`src/rtl/pop_subsys_pkg.sv`:
```
// Shared definitions for the stack pop subsystem: default widths, FSM states and pop op codes.
package pop_subsys_pkg;

    localparam int unsigned DEF_DATA_W = 16;
    localparam int unsigned DEF_ADDR_W = 8;

    typedef enum logic [2:0] {
        ST_IDLE = 3'd0,
        ST_RD0  = 3'd1,
        ST_RD1  = 3'd2,
        ST_RD2  = 3'd3,
        ST_DONE = 3'd4
    } pop_state_e;

    typedef enum logic [1:0] {
        POP_PEEK = 2'd0,
        POP_ONE  = 2'd1,
        POP_TWO  = 2'd2,
        POP_ILL  = 2'd3
    } pop_op_e;

    // Number of stack entries an op must find present before it may run.
    function automatic logic [1:0] pop_need(input logic [1:0] cnt);
        return (cnt == 2'(POP_TWO)) ? 2'd2 : 2'd1;
    endfunction

endpackage

```
`src/rtl/pop_subsys_stack_ptr.sv`:
```
// Stack pointer register: increment by one, decrement by 0..2, full/empty compares.
module pop_subsys_stack_ptr #(
    parameter int unsigned ADDR_W = 8
) (
    input  logic            clk,
    input  logic            reset,
    input  logic            inc_i,
    input  logic            dec_i,
    input  logic [1:0]      dec_n_i,
    output logic [ADDR_W:0] sp_o,
    output logic            full_c,
    output logic            empty_c
);

    localparam int unsigned SP_W = ADDR_W + 1;
    localparam logic [SP_W-1:0] DEPTH_V = {1'b1, {ADDR_W{1'b0}}};

    logic [SP_W-1:0] sp_q;
    logic [SP_W-1:0] sp_d;

    assign full_c  = (sp_q == DEPTH_V);
    assign empty_c = (sp_q == '0);
    assign sp_o    = sp_q;

    // Increment saturates at DEPTH; decrement never goes below zero.
    always_comb begin
        sp_d = sp_q;
        if (inc_i && !full_c) begin
            sp_d = sp_q + SP_W'(1);
        end else if (dec_i && (sp_q >= SP_W'(dec_n_i))) begin
            sp_d = sp_q - SP_W'(dec_n_i);
        end
    end

    always_ff @(posedge clk or posedge reset) begin
        if (reset) begin
            sp_q <= '0;
        end else begin
            sp_q <= sp_d;
        end
    end

endmodule

```
`src/rtl/pop_subsys.sv`:
```
// Pop side of the stack datapath: reads one or two operands off the top of stack into A/B,
// owns the stack pointer and reports underflow/overflow, one start/done handshake per op.
module pop_subsys
    import pop_subsys_pkg::*;
#(
    parameter int unsigned DATA_W = DEF_DATA_W,
    parameter int unsigned ADDR_W = DEF_ADDR_W
) (
    input  logic              clk,
    input  logic              reset,
    input  logic              start,
    input  logic [1:0]        pop_cnt,
    input  logic              push_inc,
    output logic [ADDR_W-1:0] mem_addr,
    output logic              mem_re,
    input  logic [DATA_W-1:0] mem_rdata,
    output logic [DATA_W-1:0] a_val,
    output logic [DATA_W-1:0] b_val,
    output logic [ADDR_W:0]   sp,
    output logic              busy,
    output logic              done,
    output logic              underflow,
    output logic              overflow
);

    localparam int unsigned SP_W = ADDR_W + 1;

    pop_state_e        state_q, state_d;
    logic [1:0]        cnt_q, cnt_d;
    logic [DATA_W-1:0] a_q, a_d;
    logic [DATA_W-1:0] b_q, b_d;
    logic [ADDR_W-1:0] addr_q, addr_d;
    logic              re_q, re_d;
    logic              busy_q, busy_d;
    logic              done_q, done_d;
    logic              unf_q, unf_d;
    logic              ovf_q, ovf_d;

    logic              sp_inc;
    logic              sp_dec;
    logic [1:0]        sp_dec_n;
    logic [SP_W-1:0]   sp_cur;
    logic              sp_full_c;
    logic              sp_empty_c;
    logic              start_bad_c;

    pop_subsys_stack_ptr #(
        .ADDR_W (ADDR_W)
    ) u_stack_ptr (
        .clk     (clk),
        .reset   (reset),
        .inc_i   (sp_inc),
        .dec_i   (sp_dec),
        .dec_n_i (sp_dec_n),
        .sp_o    (sp_cur),
        .full_c  (sp_full_c),
        .empty_c (sp_empty_c)
    );

    // Empty stack fails every legal op; otherwise only a two-pop can be short.
    assign start_bad_c = (pop_cnt == 2'(POP_ILL)) || sp_empty_c ||
                         (sp_cur < SP_W'(pop_need(pop_cnt)));

    // Outputs are computed one state ahead so every port comes straight from a flop.
    always_comb begin
        state_d  = state_q;
        cnt_d    = cnt_q;
        a_d      = a_q;
        b_d      = b_q;
        addr_d   = addr_q;
        re_d     = 1'b0;
        busy_d   = busy_q;
        done_d   = 1'b0;
        unf_d    = unf_q;
        ovf_d    = ovf_q;
        sp_inc   = 1'b0;
        sp_dec   = 1'b0;
        sp_dec_n = 2'd0;

        case (state_q)
            ST_IDLE: begin
                if (start) begin
                    busy_d = 1'b1;
                    if (start_bad_c) begin
                        unf_d   = 1'b1;
                        done_d  = 1'b1;
                        state_d = ST_DONE;
                    end else begin
                        cnt_d   = pop_cnt;
                        unf_d   = 1'b0;
                        re_d    = 1'b1;
                        addr_d  = ADDR_W'(sp_cur - SP_W'(1));
                        state_d = ST_RD0;
                    end
                end else if (push_inc) begin
                    if (sp_full_c) begin
                        ovf_d = 1'b1;
                    end else begin
                        sp_inc = 1'b1;
                    end
                end
            end
            ST_RD0: begin
                state_d = ST_RD1;
                if (cnt_q == 2'(POP_TWO)) begin
                    re_d   = 1'b1;
                    addr_d = ADDR_W'(sp_cur - SP_W'(2));
                end
            end
            ST_RD1: begin
                a_d = mem_rdata;
                if (cnt_q == 2'(POP_TWO)) begin
                    state_d = ST_RD2;
                end else begin
                    done_d   = 1'b1;
                    sp_dec   = 1'b1;
                    sp_dec_n = cnt_q;
                    state_d  = ST_DONE;
                end
            end
            ST_RD2: begin
                b_d      = mem_rdata;
                done_d   = 1'b1;
                sp_dec   = 1'b1;
                sp_dec_n = 2'd2;
                state_d  = ST_DONE;
            end
            ST_DONE: begin
                busy_d  = 1'b0;
                state_d = ST_IDLE;
            end
            default: begin
                busy_d  = 1'b0;
                state_d = ST_IDLE;
            end
        endcase
    end

    always_ff @(posedge clk or posedge reset) begin
        if (reset) begin
            state_q <= ST_IDLE;
            cnt_q   <= 2'd0;
            a_q     <= '0;
            b_q     <= '0;
            addr_q  <= '0;
            re_q    <= 1'b0;
            busy_q  <= 1'b0;
            done_q  <= 1'b0;
            unf_q   <= 1'b0;
            ovf_q   <= 1'b0;
        end else begin
            state_q <= state_d;
            cnt_q   <= cnt_d;
            a_q     <= a_d;
            b_q     <= b_d;
            addr_q  <= addr_d;
            re_q    <= re_d;
            busy_q  <= busy_d;
            done_q  <= done_d;
            unf_q   <= unf_d;
            ovf_q   <= ovf_d;
        end
    end

    assign mem_addr  = addr_q;
    assign mem_re    = re_q;
    assign a_val     = a_q;
    assign b_val     = b_q;
    assign sp        = sp_cur;
    assign busy      = busy_q;
    assign done      = done_q;
    assign underflow = unf_q;
    assign overflow  = ovf_q;

endmodule
```
`config.mk`:
```
export PLATFORM = asap7
export DESIGN_NAME = pop_subsys
export DESIGN_NICKNAME = d
export VERILOG_FILES = /design/src/rtl/pop_subsys_pkg.sv /design/src/rtl/pop_subsys_stack_ptr.sv /design/src/rtl/pop_subsys.sv
export SDC_FILE = /design/constraint.sdc
export NUM_CORES = 1
export LEC_CHECK = 0
export BUFFER_PORTS_ARGS = -buffer_cell BUFx4_ASAP7_75t_R
export CAP_MARGIN = 20
export CORE_UTILIZATION = 35
export CORNER = BC
export DETAILED_ROUTE_END_ITERATION = 12
export PLACE_DENSITY = 0.66
export SLEW_MARGIN = 25
export SYNTH_ARGS = -nofsm -noshare
export SYNTH_HDL_FRONTEND = slang
export SYNTH_HIERARCHICAL = 1
export SYNTH_MINIMUM_KEEP_SIZE = 0
export SYNTH_SLANG_ARGS = --single-unit
```
`constraint.sdc`:
```
# times in ps, capacitances in fF
create_clock -name clk -period 304 [get_ports clk]
set_input_delay 15.2 -clock clk [delete_from_list [all_inputs] [get_ports clk]]
set_output_delay 15.2 -clock clk [all_outputs]
set_load 1 [all_outputs]
```
# --- Yosys cells after proc, flatten, opt, wreduce, memory -nomap -nowiden ---
# Index checks and enable logic that the tools add are counted.
word_totals:
  elab_cells: 73
  reg_bits: 59
  output_inout_bits: 54
  input_bits: 22
op_classes:
  bitwise_logic: 3
  n_addsub: 4
  mux: 28
  n_lt_le_gt_ge: 2
  n_reduce_logical: 15
  n_eq_ne: 10
ops:
  columns: ["cell", "n"]
  rows:
  - ["$mux 8", 3]
  - ["$mux 9", 2]
  - ["$pmux 8 s2", 1]
  - ["$pmux 3 s4", 1]
  - ["$mux 1", 11]
  - ["$add 9x1->9 const B", 1]
  - ["$eq 9x9->1 const B", 1]
  - ["$ge 9x2->1", 1]
  - ["$logic_not 9->1", 1]
  - ["$lt 9x2->1", 1]
  - ["$mux 3", 3]
  - ["$sub 9x2->9", 1]
  - ["$reduce_and 4->1", 2]
  - ["$sub 8x1->8 const B", 1]
  - ["$sub 8x2->8 const B", 1]
  - ["$eq 2x2->1 const B", 3]
  - ["$eq 3x2->1 const B", 2]
  - ["$ne 2x2->1 const B", 3]
  - ["$pmux 1 s2", 3]
  - ["$mux 2", 2]
  - ["$pmux 2 s2", 1]
  - ["$reduce_and 2->1", 2]
  - ["$reduce_bool 2->1", 2]
  - ["$eq 3x1->1 const B", 1]
  - ["other kinds (8)", 12]

# --- Logic depth before layout (Yosys ltp) ---
# Gate-level depths: netlist of the first run.
depth:
  word_depth: 7
  mapped_depth: 12
  depth_no_buf: 11

# --- Hierarchy ---
# The synthesis of the first run kept the hierarchy.
modules_own_cells:
  columns: ["module", "cells_each", "instances", "area_each_um2", "seq_area_each_um2"]
  rows:
  - ["pop_subsys", 251, 1, 37.339, 18.954]
  - ["pop_subsys_stack_ptr", 76, 1, 10.410, 3.412]

# --- Worst setup path after synthesis of the first run ---
# Ideal clock, no wire load.
synth_path:
  path_type: "reg-to-reg"
  start: "register state_q[1]"
  end: "register u_stack_ptr.sp_q[4] (netlist: u_stack_ptr/sp_o[4])"
  slack_ps: -15.5
  required_ps: 288.4
  n_path_buf: 1
  setup_ps: 15.6
  arrival_ps: 303.9
  period_less_slack_ps: 319.5
  stages_incl_launch_ff: 13
  cell_sequence: "DFFASRHQNx1 -> INVx1 -> AND3x1 -> BUFx2 -> AND2x2 -> AO32x1 -> INVx1 -> FAx1 -> AND4x1 -> OA211x2 -> AOI211x1 -> AO32x1 -> XNOR2x1"
synth_via:
  elab_chain_len: 5
  elab_cells_between_ends: 13
  classes_between: "1 x add/sub; 1 x order compare; 2 x eq/ne; 5 x mux; 4 x reduce/logical"
synth_rtl:
  columns: ["item", "line", "source"]
  rows:
  - ["start, declared", "pop_subsys.sv:28", "pop_state_e state_q, state_d;"]
  - ["start signal, assigned", "pop_subsys.sv:152", "state_q <= state_d;"]
  - ["$eq 3x2->1", "pop_subsys.sv:80", "case (state_q)"]
  - ["$pmux 2 s2 (*)", "pop_subsys.sv:80", null]
  - ["net sp_dec_n[0]", "pop_subsys.sv:41", "logic [1:0] sp_dec_n;"]
  - ["$sub 9x2->9 or $ge 9x2->1 (tied branches)", "pop_subsys_stack_ptr.sv:31, pop_subsys_stack_ptr.sv:30", null]
  - ["$mux 9 or $logic_and 1x1->1 (tied branches)", "pop_subsys_stack_ptr.sv:30", "end else if (dec_i && (sp_q >= SP_W'(dec_n_i))) begin"]
  - ["$mux 9 or $reduce_bool 2->1 (tied branches)", null, null]
  - ["end signal, assigned", "pop_subsys_stack_ptr.sv:39", "sp_q <= sp_d;"]
  - ["end, declared", "pop_subsys_stack_ptr.sv:18", "logic [SP_W-1:0] sp_q;"]
# The timed path passes the listed nets; every way through them passes the cells marked *. The select of a mux whose other input is x is not followed.
# A chain may end at the register's enable or synchronous reset.

# --- Worst setup path after layout of the first run ---
layout_path:
  start: "register state_q[1]"
  end: "register u_stack_ptr.sp_q[3] (netlist: u_stack_ptr/sp_o[3])"
# The elaborated chain is that of the path after synthesis.

==> metrics.txt, run 1 <==
status=finished clean; total CTS buffers=9; max_cap viols=0; core footprint=131.7 um^2; CTS tree=done; Antenna Nets Post-Route=0; Min-Delay Path Class=in2reg; final worst-path cycle share=0.9608; pin count of the biggest net entering global routing=51; arrival time worst endpoint=322 ps; cts hold-fix bufs=24; vias=3474; Post-Synthesis Cells=327; max incr delay on CP=44 ps; Slew @ Worst Pin=130.3 ps; crit path launch type=register; clock buffer depth=2; num ports=76; share of cells above drive strength 1=0.4591; post-synthesis adder-cell area fraction=0.004275; clock slew at the register clock pins of the worst setup and hold paths=15 ps; logic gate share of total power=0.523; largest cells by area after synthesis=DFFASRHQNx1 47%, OA21x2 9.6%, INVx1 6.2%; grt total ovfl=0; first-pass GRT wire length=1564 um; ys flop type=DFFASRHQNx1; Multi-input gate area=20.91 um^2; synthesis-stage register bit count=59; Flop pwr share=0.335; ys async rst share=1.000; distinct cell type count after synthesis=40; Compound-Gate Fraction of Synth Area=0.2144; setup ws final=11.92 ps; Port Buf Inserts=75; Yosys top cell area share=0.4684; Fmax achieved=3.424 GHz; critical path type=reg2reg; largest area contributor in the netlist=DFFASRHQNx1; P_leak=33.63 nW; worst hold margin=3.243 ps; Psw=0.6272 mW; Setup crit end kind=register; initial core utilization=0.3627; minimum clock period=292.1 ps; Via density=5.938; overall power=1.873 mW; Power Dens Cells=29190 nW/um^2; Clock Skew=2.863 ps; Synth Warn #=33; largest family of logic cells by synthesized area=compound AO/OA/AOI/OAI gates; most common cell in the synthesized netlist=INVx1; RePlAce Congestion=0.5563; post-route M2 wirelength=391 um; critical path, cell by cell=INVx1 -> AND3x1 -> AND2x4 -> AO32x1 -> INVx1 -> FAx1 -> AND4x1 -> OA211x2 -> AOI211x1 -> AO32x1 -> XNOR2x1; Slew Limit Fails=0; switching part of the total=0.3349; post-synthesis simple-gate area fraction=0.1759; row cnt=42; sequential fraction of the synthesis area=0.4684; routed wire length=976 um; critical-path maximum fanout=8; Skew-Pair Late Insertion Delay=45 ps; M3 wire len=473 um; R2R Path Start=state_q[1]; Crit-path slowest cell=DFFASRHQNx1; Avg Inst Size Synth=0.1460 um^2; Worst slew margin=0.5929; Die H=13.68 um; register area=22.37 um^2; H-Tree Level Count=3; worst vdd ir=5632 uV; CTS sink cnt=59; Resize count post-CTS=0; final setup violation count=0; clock power share=0.141; P_int=1.246 mW; M4 wire len=80 um; DR WL/cell=1.668 um; hold wc startpoint=mem_rdata[1]; GRT Total Usage=0.06344; CTS Root Cell=BUFx4; Die X=13.68 um; Hold Fails Final Rpt=0; Synth Cell Area=47.75 um^2; post-CTS setup buffers=0; Layout Nets=520; Place WS=17.87 ps; area growth from synthesis to layout=34.35%; First DRT Iteration DRCs=50; number of global-route vias before repair=3308; antenna cells=0; fin util=0.4873; die area=187.1 um^2; Commonest cells post-synth=68 x INVx1, 59 x DFFASRHQNx1, 45 x OA21x2; Post-route DRC=0; RSZ-0062 raised after global routing=no; Filler Cell Count=671; DRT Pass-1 Iters=3; Critical Path RT=334 ps; Worst Setup SP=state_q[1]; post-DP HPWL=720 um; xor/xnor share of the synthesized area=0.04214
-- stage by stage --
step | TNS (ps) | instance area (um^2) | cells
6_report | 0 | 64.15 | 585
5_1_grt | 0 | 64.15 | 585
4_1_cts | 0 | 63.57 | 577
3_5_place_dp | 0 | 59.84 | 538
3_3_place_gp | 0 | 59.84 | 538
2_1_floorplan | -23.87 | 50.32 | 384
-- registers in the layout (all words and copies together) (netlist names), 2 cells and up --
name and count:
a_val 16, b_val 16, u_stack_ptr/sp_o 9, mem_addr 8
state_q 3, cnt_q 2
-- cells in the final DEF (no fill, tap or decap), types with 7 or more instances in the layout --
cell and count:
TIEHIx1 59, INVx1 68, BUFx4 84, DFFASRHQNx1 59, AO21x1 8, NAND2x1 22, BUFx2 33, BUFx3 7
OA21x2 45, NOR2x1 9, OR2x2 19, AND2x2 9
-- power by group through the flow --
stage               clock network [mW]  registers (mW)  logic (mW)
global route                     0.278           0.637        1.02
detailed placement                   0           0.637       0.974
CTS                              0.268           0.629       0.986
global placement                     0           0.635       0.970
floorplan                            0           0.612       0.699
finish                           0.265           0.628       0.980
-- cell type report --
type	count	share of cell area
Clock buffer	15	0.03091
Multi-Input combinational cell	183	0.3259
Tie cell	59	0.04023
Timing Repair Buffer	115	0.1675
Sequential cell	59	0.3486
Inverter	70	0.04864
Tap cell	84	0.03818
-- kinds of logic (layout without fill, tap and decap cells) --
kind of cell	after synthesis	count (layout)
buffers and inverters	83	200
DFF	59	59
AOI/OAI and AO/OA	85	85
adders and majority gates	1	1
xor gates and xnor gates	12	12
other	2	59
and+or+nand+nor	85	85
-- layer usage --
| metal | track usage | share of wire | vias up |
|---|---|---|---|
| M1 | - | - | 1329 |
| M5 | 0.02234 | 0.032 | 0 |
| M4 | 0.01997 | 0.082 | 42 |
| M2 | 0.1439 | 0.40 | 1896 |
| M3 | 0.1245 | 0.48 | 207 |
| M6 | 0 | 0 | 0 |
| M7 | 0 | 0 | - |
-- path summary, 6_finish.rpt --
| kind | endpoint | slack [ps] | cells after the start |
|---|---|---|---|
| max reg2reg | u_stack_ptr/sp_o[3] | 12 | 11 |
| min in group asynchronous | u_stack_ptr/sp_o[2] | 12 | 4 |
| max | u_stack_ptr/sp_o[3] | 12 | 11 |
| min | b_val[1] | 3 | 3 |
| min reg2reg | underflow | 39 | 1 |
| max in group asynchronous | cnt_q[0] | 253 | 4 |
-- critical path: cells and delay by family, from the launching register on --
| kind | cells | cell delay (ps) |
|---|---|---|
| AOI/OAI and AO/OA | 4 | 107 |
| and+or+nand+nor | 3 | 67 |
| DFF | 1 | 44 |
| adders and majority gates | 1 | 27 |
| buffers and inverters | 2 | 21 |
| xor gates and xnor gates | 1 | 10 |
Power figures use the tool's default switching activity.
==> run 2, diff against run 1 <==
- CTS_BUF_LIST: default -> BUFx8_ASAP7_75t_R
- PLACE_DENSITY: 0.66 -> default
==> metrics.txt, run 2 (synthesis gave the netlist of run 1 again) <==
status=finished clean; Clock Skew=2.119 ps (-0.7443 ps); P_leak=33.30 nW (-0.97%); cts hold-fix bufs=20 (-17%); core footprint=131.7 um^2 (unchanged); setup ws final=12.54 ps (+0.6228 ps); final setup violation count=0 (unchanged); final worst-path cycle share=0.9587 (-0.002049); share of cells above drive strength 1=0.4440 (-0.01509); GRT Total Usage=0.06676 (+0.003326); initial core utilization=0.3627 (unchanged); Resize count post-CTS=0 (unchanged); Hold Fails Final Rpt=0 (unchanged); post-route M2 wirelength=418 um (+6.9%); overall power=1.890 mW (+0.94%); H-Tree Level Count=3 (unchanged); Via density=5.906 (-0.55%); grt total ovfl=0 (unchanged); critical path type=reg2reg; minimum clock period=291.5 ps (-0.6228 ps); CTS tree=done; antenna cells=0 (unchanged); critical path, cell by cell=INVx1 -> AND3x1 -> AND2x4 -> AO32x1 -> INVx1 -> FAx1 -> AND4x1 -> OA211x2 -> AOI211x1 -> AO32x1 -> XNOR2x1; row cnt=42 (unchanged); Slew @ Worst Pin=149.9 ps (+19.63 ps); Setup crit end kind=register; Place WS=16.75 ps (-1.111 ps); first-pass GRT wire length=1632 um (+4.3%); fin util=0.4832 (-0.004098); RSZ-0062 raised after global routing=no; Die H=13.68 um (unchanged); post-CTS setup buffers=0 (unchanged); DR WL/cell=1.748 um (+4.8%); CTS Root Cell=BUFx8; M4 wire len=73 um (-8.8%); most common cell after layout, fill and taps aside=BUFx4; Post-route DRC=0 (unchanged); critical-path maximum fanout=8 (unchanged); number of global-route vias before repair=3256 (-1.6%); CTS sink cnt=59 (unchanged); worst vdd ir=6311 uV (+12%); flop2flop setup slack=13 ps (about the same); DRT Pass-1 Iters=4 (+1); R2R Path Start=state_q[1]; Die X=13.68 um (unchanged); Slew Limit Fails=0 (unchanged); Antenna Nets Post-Route=0 (unchanged); worst r2r path cells=11 (unchanged); area growth from synthesis to layout=33.22%; most frequent cells in the layout=75 x BUFx4, 70 x INVx1, 59 x DFFASRHQNx1, 59 x TIEHIx1, 45 x OA21x2; Layout Nets=510 (-1.9%); total CTS buffers=9 (unchanged); RePlAce Congestion=0.5467 (-1.7%); First DRT Iteration DRCs=75 (+50%); worst hold margin=6.326 ps (+3.083 ps); routed wire length=1005 um (+3.0%); Worst slew margin=0.5315 (-0.06135); max_cap viols=0 (unchanged); Worst R2R End=u_stack_ptr/sp_o[3]; Fmax achieved=3.431 GHz (+0.21%); vias=3396 (-2.2%); crit path launch type=register; Crit-path slowest cell=DFFASRHQNx1; Min-Delay Path Class=in2async; Critical Path RT=328 ps (-6 ps); max incr delay on CP=42 ps (-2 ps); post-DP HPWL=751.2 um (+4.3%); M3 wire len=480 um (+1.5%); arrival time worst endpoint=315 ps (-7 ps); pin count of the biggest net entering global routing=30 (-41%); num ports=76 (unchanged); die area=187.1 um^2 (unchanged); Skew-Pair Late Insertion Delay=39 ps (-5 ps); Cell Area, Placed=60.01 um^2 (+0.29%); clock slew at the register clock pins of the worst setup and hold paths=11 ps (-4 ps); clock buffer depth=2 (unchanged); Port Buf Inserts=75 (unchanged); Power Dens Cells=29720 nW/um^2 (+1.8%); final instance area=63.61 um^2 (-0.84%)
[run 2: cell count changes in the layout (fill, tap and decap cells not counted)]
| cell | before | now |
|---|---|---|
| BUFx2 | 33 | 20 |
| BUFx4 | 84 | 75 |
| BUFx8 | 3 | 11 |
| BUFx12 | 2 | 0 |
| BUFx3 | 7 | 9 |
| INVx1 | 68 | 70 |
| INVx2 | 1 | 2 |
| INVx3 | 0 | 1 |
[run 2: layer usage]
metal / vias up / part of all wire / global-route usage
M5: 0 / 0.032 / 0.02082
M2: 1877 / 0.42 / 0.1545
M7: - / 0 / 0
M1: 1307 / - / -
M4: 42 / 0.073 / 0.02371
M3: 170 / 0.48 / 0.1285
M6: 0 / 0 / 0
[run 2: area by class of cell]
cell class | instances | area, um^2
tie | 59 | 2.581
sequential | 59 | 22.37
fill | 709 | 68.04
timing repair buffer | 105 | 10.05
tap | 84 | 2.449
clock inverter | 4 | 0.2187
multi-input combinational | 183 | 20.91
clock buffer | 11 | 1.925
inverter | 70 | 3.120
[run 2: where the power goes]
| group | total [mW] | switching [mW] | internal (mW) |
|---|---|---|---|
| registers | 0.620 | 0.103 | 0.517 |
| clock network | 0.277 | 0.110 | 0.167 |
| logic | 0.994 | 0.424 | 0.570 |
| total | 1.89 | 0.637 | 1.25 |
[run 2: how the worst max path moves through the flow]
stage | start | end | slack, ps | depth (start not counted)
finish | state_q[1] | u_stack_ptr/sp_o[3] | 13 | 11
global route | state_q[1] | u_stack_ptr/sp_o[3] | 3 | 11
CTS | state_q[1] | u_stack_ptr/sp_o[3] | 13 | 11
detailed placement | state_q[1] | u_stack_ptr/sp_o[3] | 17 | 11
global placement | state_q[1] | u_stack_ptr/sp_o[3] | 21 | 11
floorplan | state_q[1] | u_stack_ptr/sp_o[4] | -5 | 12
[run 2: critical path, delay by kind of cell (launching register included)]
family,cells,cell delay (ps)
AO/OA/AOI/OAI,4,107
AND/OR/NAND/NOR,3,66
flip-flops,1,42
adder cells (fa/ha/maj),1,27
buffers and inverters,2,21
XOR/XNOR,1,10
[run 2: metrics by stage]
stage                     TNS [ps]  std cells
after global placement           0        540
after detailed placement         0        540
after global routing             0        575
final                            0        575
after CTS                        0        575
after floorplan             -23.87        384
==> run 3, diff against run 2 <==
- MAX_ROUTING_LAYER: default -> M5
- REMOVE_ABC_BUFFERS: default -> 1
==> metrics.txt, run 3 (synthesis gave the netlist of run 1 again) <==
Psw=0.6386 mW (+0.30%); CTS Root Cell=BUFx8; Min-Delay Path Class=in2async; max_cap viols=0 (unchanged); M3 wire len=448 um (-6.7%); initial core utilization=0.3627 (unchanged); DR WL/cell=1.708 um (-2.3%); P_int=1.251 mW (-0.23%); share of cells above drive strength 1=0.4460 (+0.002037); final setup violation count=0 (unchanged); post-CTS setup buffers=0 (unchanged); RePlAce Congestion=0.5633 (+3.0%); most frequent cells in the layout=75 x BUFx4, 69 x INVx1, 59 x DFFASRHQNx1, 59 x TIEHIx1, 45 x OA21x2; Worst R2R End=u_stack_ptr/sp_o[5]; Slew Limit Fails=0 (unchanged); antenna cells=0 (unchanged); area growth from synthesis to layout=33.16% (about the same); Worst slew margin=0.5356 (+0.004034); grt total ovfl=0 (unchanged); minimum clock period=289.9 ps (-1.518 ps); Skew-Pair Late Insertion Delay=39 ps (about the same); clock buffer depth=2 (unchanged); worst vdd ir=6511 uV (+3.2%); Setup crit end kind=register; clock slew at the register clock pins of the worst setup and hold paths=11 ps (about the same); Fmax achieved=3.449 GHz (+0.52%); Clock Skew=1.912 ps (-0.2065 ps); critical-path maximum fanout=8 (unchanged); Hold Fails Final Rpt=0 (unchanged); Filler Cell Count=689 (-2.8%); switching part of the total=0.3380 (+0.001179); Slew @ Worst Pin=148.6 ps (-1.291 ps); row cnt=42 (unchanged); GRT Total Usage=0.08570 (+0.01893); CP endpoint=u_stack_ptr/sp_o[5]; post-route M2 wirelength=442 um (+5.7%); Flop pwr share=0.333 (+0.005); CTS tree=done; R2R Path Start=state_q[1]; Multi-input gate area=20.85 um^2 (-0.28%); crit path launch type=register; num ports=76 (unchanged); final worst-path cycle share=0.9538 (-0.004994); logic gate share of total power=0.516 (-0.010); post-DP HPWL=733.6 um (-2.3%); first-pass GRT wire length=1596 um (-2.2%); H-Tree Level Count=3 (unchanged); Antenna Nets Post-Route=0 (unchanged); Via density=5.915 (+0.15%); Cells after DPL=539 (-0.19%); flop2flop setup slack=14 ps (+2 ps); status=finished clean; DRT Pass-1 Iters=2 (-2); Worst Setup SP=state_q[1]; routed wire length=982 um (-2.3%); Port Buf Inserts=75 (unchanged); critical path type=reg2reg; clock power share=0.151 (+0.004); Die X=13.68 um (unchanged); CTS sink cnt=59 (unchanged); RSZ-0062 raised after global routing=no; fin util=0.4829 (about the same); worst r2r path cells=11 (unchanged); vias=3401 (+0.15%); most common cell after layout, fill and taps aside=BUFx4; core footprint=131.7 um^2 (unchanged); Critical Path RT=329 ps (about the same); First DRT Iteration DRCs=78 (+4.0%); Power Dens Cells=29720 nW/um^2 (about the same); Layout Nets=509 (-0.20%); pin count of the biggest net entering global routing=33 (+10%); setup ws final=14.06 ps (+1.518 ps); arrival time worst endpoint=315 ps (about the same); top sig layer=M5; total CTS buffers=9 (unchanged); number of global-route vias before repair=3189 (-2.1%); cts hold-fix bufs=20 (unchanged); die area=187.1 um^2 (unchanged); M4 wire len=59 um (-19%); P_leak=33.29 nW (about the same); Resize count post-CTS=0 (unchanged); Post-route DRC=0 (unchanged); Post-Layout Cell Count=575 (unchanged); overall power=1.889 mW (about the same); Place WS=18.46 ps (+1.711 ps); register area=22.37 um^2 (unchanged); Die H=13.68 um (unchanged)
[run 3: worst max-delay path, cell delays in order (launching register included)]
cell	delay (ps)
DFFASRHQNx1	42
INVx1	11
AND3x1	21
AND2x2	22
AO32x1	26
INVx1	12
FAx1	22
AND4x1	23
OA211x2	24
AOI211x1	21
AO32x1	40
XNOR2x1	10
[run 3: metal layers]
metal  global-route usage  vias up
M4                0.01913       40
M7                      -        -
M5                0.02624        0
M3                 0.1173      162
M2                 0.1624     1889
M6                      -        0
M1                      -     1310
[run 3: cell type report]
class | count | area share
well taps | 84 | 0.03852
flip-flops and latches | 59 | 0.3518
clock inverters | 5 | 0.005274
multi-input cells | 183 | 0.3279
clock buffers | 11 | 0.03027
tie cells | 59 | 0.04059
inverters | 70 | 0.04907
repair buffers | 104 | 0.1566
[run 3: power by group through the flow]
stage	clock [mW]	combinational, mW	sequential, mW
finish	0.286	0.974	0.629
global route	0.302	1.02	0.639
CTS	0.291	0.983	0.630
detailed placement	0	0.974	0.637
global placement	0	0.971	0.635
floorplan	0	0.635	0.632
[run 3: how the worst min path moves through the flow]
stage	cells past startpoint	slack, ps	to	startpoint
after floorplan	1	12	u_stack_ptr/sp_o[0]	reset
after global placement	2	34	u_stack_ptr/sp_o[0]	reset
after global routing	3	4	overflow	push_inc
after CTS	3	4	overflow	push_inc
after detailed placement	2	34	u_stack_ptr/sp_o[0]	reset
final	3	5	u_stack_ptr/sp_o[0]	reset
[run 3: per-stage QoR]
stage               hold slack, ps  instance area, um^2  TNS (ps)
floorplan                    12.34                48.92    -239.2
global placement             33.70                59.87         0
detailed placement           34.18                59.87         0
CTS                          4.067                63.58         0
global route                 4.151                63.58         0
finish                       4.949                63.58         0
